[config.mk]
export PLATFORM = asap7
export DESIGN_NAME = rr_find_first_set
export DESIGN_NICKNAME = d
export VERILOG_FILES = /design/src/rtl/rr_find_first_set_pkg.sv /design/src/rtl/rr_find_first_set_ffs.sv /design/src/rtl/rr_find_first_set.sv
export SDC_FILE = /design/constraint.sdc
export NUM_CORES = 1
export LEC_CHECK = 0
export BUFFER_PORTS_ARGS = -buffer_cell BUFx3_ASAP7_75t_R
export CORE_UTILIZATION = 55
export CORNER = TC
export DETAILED_ROUTE_END_ITERATION = 10
export GPL_ROUTABILITY_DRIVEN = 0
export PLACE_DENSITY_LB_ADDON = 0.15
export SETUP_SLACK_MARGIN = 40.0
export SLEW_MARGIN = 5
export SYNTH_ARGS = -nofsm -noshare
export SYNTH_HDL_FRONTEND = slang
export SYNTH_SLANG_ARGS = --single-unit
[constraint.sdc]
# times in ps, capacitances in fF
create_clock -name clk -period 630 [get_ports clk]
set_clock_uncertainty 20 [all_clocks]
set_input_delay 94.5 -clock clk [delete_from_list [all_inputs] [get_ports clk]]
set_output_delay 94.5 -clock clk [all_outputs]
set_load 0.5 [all_outputs]
[src/rtl/rr_find_first_set_pkg.sv]
// Shared types for the round-robin find-first-set block.
package rr_find_first_set_pkg;

   typedef enum logic {
      FFS_FIXED = 1'b0,
      FFS_RR    = 1'b1
   } ffs_mode_t;

endpackage

[src/rtl/rr_find_first_set_ffs.sv]
// Combinational find-first-set: index of the lowest set bit, or N when none is set.
module find_first_set #(
   parameter int LG_N = 3
) (
   input  logic [(1<<LG_N)-1:0] in,
   output logic [LG_N:0]        y
);

   localparam int unsigned N = 1 << LG_N;

   logic found;

   always_comb begin
      y     = (LG_N+1)'(N);
      found = 1'b0;
      for (int unsigned i = 0; i < N; i++) begin
         if (!found && in[i]) begin
            y     = (LG_N+1)'(i);
            found = 1'b1;
         end
      end
   end

endmodule

[src/rtl/rr_find_first_set.sv]
// Registered find-first-set with fixed or rotating priority and a one-entry
// valid/ready output stage.
module rr_find_first_set #(
   parameter int LG_N       = 3,
   parameter bit RR_DEFAULT = 1'b0
) (
   input  logic                 clk,
   input  logic                 reset,
   input  logic                 flush,
   input  logic                 mode_rr,
   input  logic                 in_valid,
   output logic                 in_ready,
   input  logic [(1<<LG_N)-1:0] in,
   output logic                 out_valid,
   input  logic                 out_ready,
   output logic [LG_N:0]        out_y,
   output logic [(1<<LG_N)-1:0] out_onehot,
   output logic [LG_N-1:0]      ptr
);

   import rr_find_first_set_pkg::*;

   localparam int unsigned   N    = 1 << LG_N;
   localparam logic [LG_N:0] NONE = (LG_N+1)'(N);

   logic            valid_q, valid_d;
   logic [LG_N:0]   y_q,     y_d;
   logic [LG_N-1:0] ptr_q,   ptr_d;
   ffs_mode_t       mode_q,  mode_d;

   logic            accept;
   logic [N-1:0]    lo_mask;
   logic [N-1:0]    masked;
   logic [LG_N:0]   y_masked;
   logic [LG_N:0]   y_full;
   logic [LG_N:0]   sel_y;

   assign in_ready = !valid_q || out_ready;
   assign accept   = in_valid && in_ready;

   // Mode bit follows mode_rr on every accept; selection only matters then.
   assign mode_d   = accept ? ffs_mode_t'(mode_rr) : mode_q;

   // Bits at or above the pointer take priority; the full search covers wrap-around.
   assign lo_mask  = {N{1'b1}} << ptr_q;
   assign masked   = in & lo_mask;

   find_first_set #(.LG_N(LG_N)) u_ffs_masked (
      .in (masked),
      .y  (y_masked)
   );

   find_first_set #(.LG_N(LG_N)) u_ffs_full (
      .in (in),
      .y  (y_full)
   );

   always_comb begin
      sel_y = y_full;
      if (mode_d == FFS_RR && masked != '0) begin
         sel_y = y_masked;
      end
   end

   // Flush wins over a same-cycle accept, discarding its pointer update too.
   always_comb begin
      valid_d = valid_q;
      y_d     = y_q;
      ptr_d   = ptr_q;
      if (flush) begin
         valid_d = 1'b0;
      end else if (accept) begin
         valid_d = 1'b1;
         y_d     = sel_y;
         if (mode_d == FFS_RR && in != '0) begin
            ptr_d = sel_y[LG_N-1:0] + LG_N'(1);
         end
      end else if (out_ready) begin
         valid_d = 1'b0;
      end
   end

   always_ff @(posedge clk) begin
      if (reset) begin
         valid_q <= 1'b0;
         y_q     <= NONE;
         ptr_q   <= '0;
         mode_q  <= ffs_mode_t'(RR_DEFAULT);
      end else begin
         valid_q <= valid_d;
         y_q     <= y_d;
         ptr_q   <= ptr_d;
         mode_q  <= mode_d;
      end
   end

   assign out_valid  = valid_q;
   assign out_y      = y_q;
   assign ptr        = ptr_q;
   assign out_onehot = (y_q == NONE) ? '0 : (N'(1) << y_q[LG_N-1:0]);

endmodule

Yosys cells after proc, flatten, opt, wreduce, memory -nomap -nowiden
Index checks and enable logic that the tools add are counted.

Register bits after elaboration: 9. Input bits: 14. Output and inout port bits: 17. Word-level logic and storage cells: 84.

$add $sub $neg: 1. Equality and inequality tests: 1. Shift-type cells: 2. Mux-type cells: 35. Bitwise logic cells: 2. Reductions and logical operators: 39.

Operators by type and width (number): $mux W4 (17); $logic_and A1 B1 Y1 (17); $mux W1 (17); $reduce_bool A8 Y1 (2); $logic_not A1 Y1 (15); $and A8 B8 Y8 (1); $mux W8 (1); $shl A1 B3 Y8 const A (1); $shl A8 B3 Y8 const A (1); $eq A4 B4 Y1 const B (1); $add A3 B1 Y3 const B (1); $reduce_and A3 Y1 (1); $reduce_and A2 Y1 (1); $reduce_bool A2 Y1 (1); $reduce_or A2 Y1 (1); $logic_or A1 B1 Y1 (1); $not A1 Y1 (1).

Longest topological paths before layout
Depth in word-level cells: 26. Depth in mapped cells: 7. Depth with buffers taken out: 6.

Modules after synthesis
A second synthesis with hierarchy kept.

Cell total of the unflattened synthesis: 140. Area, all modules: 15.090 µm².

By module, submodules not included: rr_find_first_set (times used 1, cells each 106, area an instance 12.174 µm², sequential area each 2.624 µm²); find_first_set (times used 2, cells each 17, area an instance 1.458 µm², sequential area each 0.000 µm²).

Least setup slack after synthesis
Ideal clock, no wire load.

Path kind: input-to-reg. Start: in mode_rr. End: reg ptr_q[1] (netlist: ptr[1]). Setup time: 19.9 ps. Arrival time: 276.2 ps. Slack: 313.9 ps. Cell stages on the path: 7. Path buffers: 1. Cells stage by stage: OA211x2 AO21x1 BUFx2 OA21x2 AOI21x1 OA21x2 OA31x2.

Cells in the longest elaborated chain, start to end: 4. Elaborated cells on any way between the ends: 6. Those cells by class: add/sub: 1; mux: 2; reduce/logical: 3.

RTL lines: start: declaration (line rr_find_first_set.sv:10) `input logic mode_rr,`; $mux W1 * (line rr_find_first_set.sv:42) `assign mode_d = accept ? ffs_mode_t'(mode_rr) : mode_q;`; $logic_and A1 B1 Y1 (line rr_find_first_set.sv:60) `if (mode_d == FFS_RR && masked != '0) begin`; $mux W4 (line rr_find_first_set.sv:60); $add A3 B1 Y3 (line rr_find_first_set.sv:76) `ptr_d = sel_y[LG_N-1:0] + LG_N'(1);`; end signal: assignment (line rr_find_first_set.sv:92) `ptr_q <= ptr_d;`; end: declaration (line rr_find_first_set.sv:28) `logic [LG_N-1:0] ptr_q, ptr_d;`.

Every way passes the cells marked *; elsewhere a longest branch is shown, timed or not. A chain may end at the register's enable or synchronous reset.

Worst setup path in the final report
Start: reg ptr_q[1] (netlist: ptr[1]). End: reg ptr_q[0] (netlist: ptr[0]).

Cells in the longest elaborated chain, start to end: 26. Elaborated cells on any way between the ends: 34. Those cells by class: add/sub: 1; shift: 1; mux: 15; bitwise: 1; reduce/logical: 16.

RTL lines: $shl A8 B3 Y8 * (line rr_find_first_set.sv:45) `assign lo_mask = {N{1'b1}} << ptr_q;`; $and A8 B8 Y8 * (line rr_find_first_set.sv:46) `assign masked = in & lo_mask;`; $mux W1 (line rr_find_first_set_ffs.sv:17) `if (!found && in[i]) begin`; $logic_not A1 Y1 (line rr_find_first_set_ffs.sv:17); $logic_and A1 B1 Y1 (line rr_find_first_set_ffs.sv:17); $mux W1 (line rr_find_first_set_ffs.sv:17); $logic_not A1 Y1 (line rr_find_first_set_ffs.sv:17); $logic_and A1 B1 Y1 (line rr_find_first_set_ffs.sv:17); (+10 left out); $logic_not A1 Y1 (line rr_find_first_set_ffs.sv:17); $logic_and A1 B1 Y1 (line rr_find_first_set_ffs.sv:17); $mux W1 (line rr_find_first_set_ffs.sv:17); $logic_not A1 Y1 (line rr_find_first_set_ffs.sv:17); $logic_and A1 B1 Y1 (line rr_find_first_set_ffs.sv:17); $mux W4 (line rr_find_first_set_ffs.sv:17); $mux W4 * (line rr_find_first_set.sv:60); $add A3 B1 Y3 * (line rr_find_first_set.sv:76).

Marks and branches as above.

==> reports/summary.md <==
The worst reg-to-reg path cell count was 6; the count of pins on the block boundary was 31. The run gives 1 as the Yosys warning count. By startpoint and endpoint, the worst setup path is classified as reg2reg. Top achievable clock speed: 3040 MHz. Hold timing on the final database bottoms out at a slack of 57.5 ps.

For the H-tree depth, the log shows 1. After floorplanning, the core was divided into 17 placement rows. The slew at the pin with the worst max-slew slack was 103 ps. The utilization after layout is 73.8%.

The quantity of I/O buffers inserted on ports was 30. The critical path crosses 6 cells after its start point. The detailed placement HPWL is 221 um, and the number of antenna diodes is 0. Summing all placed instances gives a cell area of 15.6 um2. Power spread over the standard cell area amounts to 3200 nW/um2. For this block, the routed nets add up to 265 um of wire.

In this run the worst hold path is classified as reg2reg. The run gives 12.5 um2 as the combined area of all synthesized cells. For the initial DRC count, the log shows 19.

The via count was 1131. Yosys attributes the largest share of cell area to DFFHQNx1, OA211x2, INVx1, AND3x1, AO21x1. For the clock net sink count, the log shows 9.

In this design, the stage delay of the slowest critical-path cell is 90 ps. The worst path in the final design needs a cycle of 329 ps, including I/O delays and setup. The average footprint of a synthesized cell came out at 0.110 um2. In the routed layout, each cell is associated on average with a via count of 6.39. The logs give 345 ps for the critical path arrival and 67.8% for the max-slew headroom at the worst pin.

Counting flops with an async set or reset pin after synthesis yields a share of 0%. The die is 6.77 um wide. Max-cap violations in this run came to 0. The total area of multi-input combinational cells is 8.51 um2. After detailed routing, the average wire length per cell comes to 1.50 um. The detailed-router iteration count before antenna repair came out at 4. In this run, post-CTS repair resized a total of 0 instances.

In this run the biggest area consumer among cell types represents 21.0% of the synthesized area. Once detail routing completed, the nets flagged for antenna violations numbered 0. The finished cells cover 15.9 um2.

After synthesis, the netlist uses 27 different library cells. Clock-pin slew was measured on the worst setup and hold paths at 19 ps. The clock tree root buffer cell was BUFx2.

Setup violations remaining at the end of the flow were counted as 0. The signal on the critical path passes through OA211x2, AO221x1, AO221x1, AND2x4, OR2x2, OA211x2. In the final layout, the share of cells above drive strength 1 is 41.3%. The first global-routing pass estimated 445 um of wire. Synthesized net count: 128. Global routing used 7.74% of the available tracks across all layers.

Grouping stages by cell kind, the critical path spends the most delay in compound AO/OA/AOI/OAI gates. Of the available clock period, the critical path in the final layout requires 52.2%. The number of cells on the worst hold path is 2. Number of global-route vias before repair: 1118. The insertion delay to the later sink of the worst-skew pair came out at 39 ps.

Synthesis handed over a netlist of 114 instances. The number of buffers and inverters on the critical path is 0. The floorplan step defined a die boundary enclosing 45.8 um2. The worst setup path is launched from a flop.

The critical-path maximum fanout works out to 11. The cell taking the most area after synthesis was DFFHQNx1. The net count of the finished layout is 158. The total leakage power was 14.2 nW. Total overflow reported by the global router: 0.

The initial utilization of the core area, before any placement, comes to 58.0%. TritonCTS built the clock tree. The worst setup path is captured at a flop.

The tools report the sum of negative setup slack as 0 ps. The total area inside the core boundary comes to 21.6 um2. The longest clock path from root to sink contains 2 buffers.

The tools report the worst setup slack after layout as 301 ps. The max-slew violation count is 0. Setup repair after global routing left no endpoint under its margin. After synthesis the netlist holds a flip-flop and latch count of 9. The flow ran to the end, and the final reports show no timing, DRC or antenna violations.

The portion of the post-synthesis area used by sequential elements is 21.0%, and the maximum VDD drop is 1570 uV. The die outline height works out to 6.77 um. Worst-path cell with the longest stage delay: DFFHQNx1.

After detailed routing, the number of remaining DRC violations is 0. The growth of design area from synthesis to finish is 27.3%. Post-place setup slack: 287 ps.

Data on the critical path is required at its endpoint by 647 ps. The tools report the filler cell count in the final layout as 135. The primary flip-flop cell chosen by synthesis mapping was DFFHQNx1. The logs give 0 for the number of buffers inserted by hold repair at cts and 0 for the post-CTS setup buffer count. Clock tree synthesis inserted a total of 3 buffers. Entering global routing, the biggest net connects 12 pins. The run gives 0 as the number of hold violations in the final report. Across the whole layout, storage elements account for 2.62 um2.
-- report_power, final --
group	switching, mW	internal, mW
registers	0.00173	0.0182
clock network	0.00614	0.00642
logic	0.00874	0.00968
-- tightest hold or removal path, delay by kind of cell, from the launching register on --
kind                   cells  cell delay, ps
buffers and inverters      1               7
DFF                        1              56
AOI/OAI and AO/OA          1              29
-- cell usage after synthesis, types with 2 or more instances --
cell type,count
INVx1,20
BUFx2,2
DFFHQNx1,9
AOI21x1,3
OR3x1,5
AND3x1,8
AO221x1,4
AND4x1,3
NOR2x1,5
OR4x1,3
AND2x2,4
AO21x1,7
OAI21x1,5
NOR3x1,2
OA211x2,8
NAND2x1,5
AOI22x1,3
OR2x2,7
OA21x2,3
-- registers in the layout, summed over array words and instances (netlist names) --
signal and flops:
ptr 3, mode_q 1, out_y 4, out_valid 1
-- layout make-up --
| type | count | share of cell area (%) |
|---|---|---|
| Multi-Input combinational cell | 80 | 53.5 |
| Inverter | 20 | 5.49 |
| Clock buffer | 4 | 1.83 |
| Timing Repair Buffer | 30 | 16.5 |
| Sequential cell | 9 | 16.5 |
| Tap cell | 34 | 6.23 |
-- through the flow --
step	power, mW	instances
6_report	0.0509	177
5_1_grt	0.0526	177
4_1_cts	0.0510	177
3_5_place_dp	0.0388	173
3_3_place_gp	0.0386	173
2_1_floorplan	0.0328	114
-- metal layers --
metal | wire [um] | up-vias | share of wire, % | global-route usage (%)
M2 | 85 | 589 | 32 | 13.7
M4 | 26 | 16 | 9.8 | 3.85
M7 | 0 | - | 0 | 0
M1 | - | 462 | - | -
M5 | 12 | 0 | 4.5 | 2.46
M6 | 0 | 0 | 0 | 0
M3 | 142 | 64 | 54 | 17.4
-- kinds of logic after synthesis --
family	Yosys count	synth area share (%)
AO/OA/AOI/OAI	37	35.7
buffers and inverters	25	11.0
flip-flops	9	21.0
AND/OR/NAND/NOR	43	32.4
-- cell usage in the layout (no fill, tap or decap), drive strengths merged, types with 2 or more instances in the layout --
master / n
BUF: 34
INV: 20
DFFHQN: 9
AND3: 8
OA211: 8
OR2: 7
AO21: 7
OR3: 5
OAI21: 5
NOR2: 5
NAND2: 5
AND2: 5
AO221: 4
AND4: 3
OR4: 3
AOI21: 3
AOI22: 3
OA21: 3
NOR3: 2
-- final timing paths --
kind | start | to | slack (ps)
min reg2reg | out_y[3] | out_y[3] | 58
max reg2reg | ptr[1] | ptr[0] | 301
min | out_y[3] | out_y[3] | 58
max | ptr[1] | ptr[0] | 301
Power figures use the tool's default switching activity.
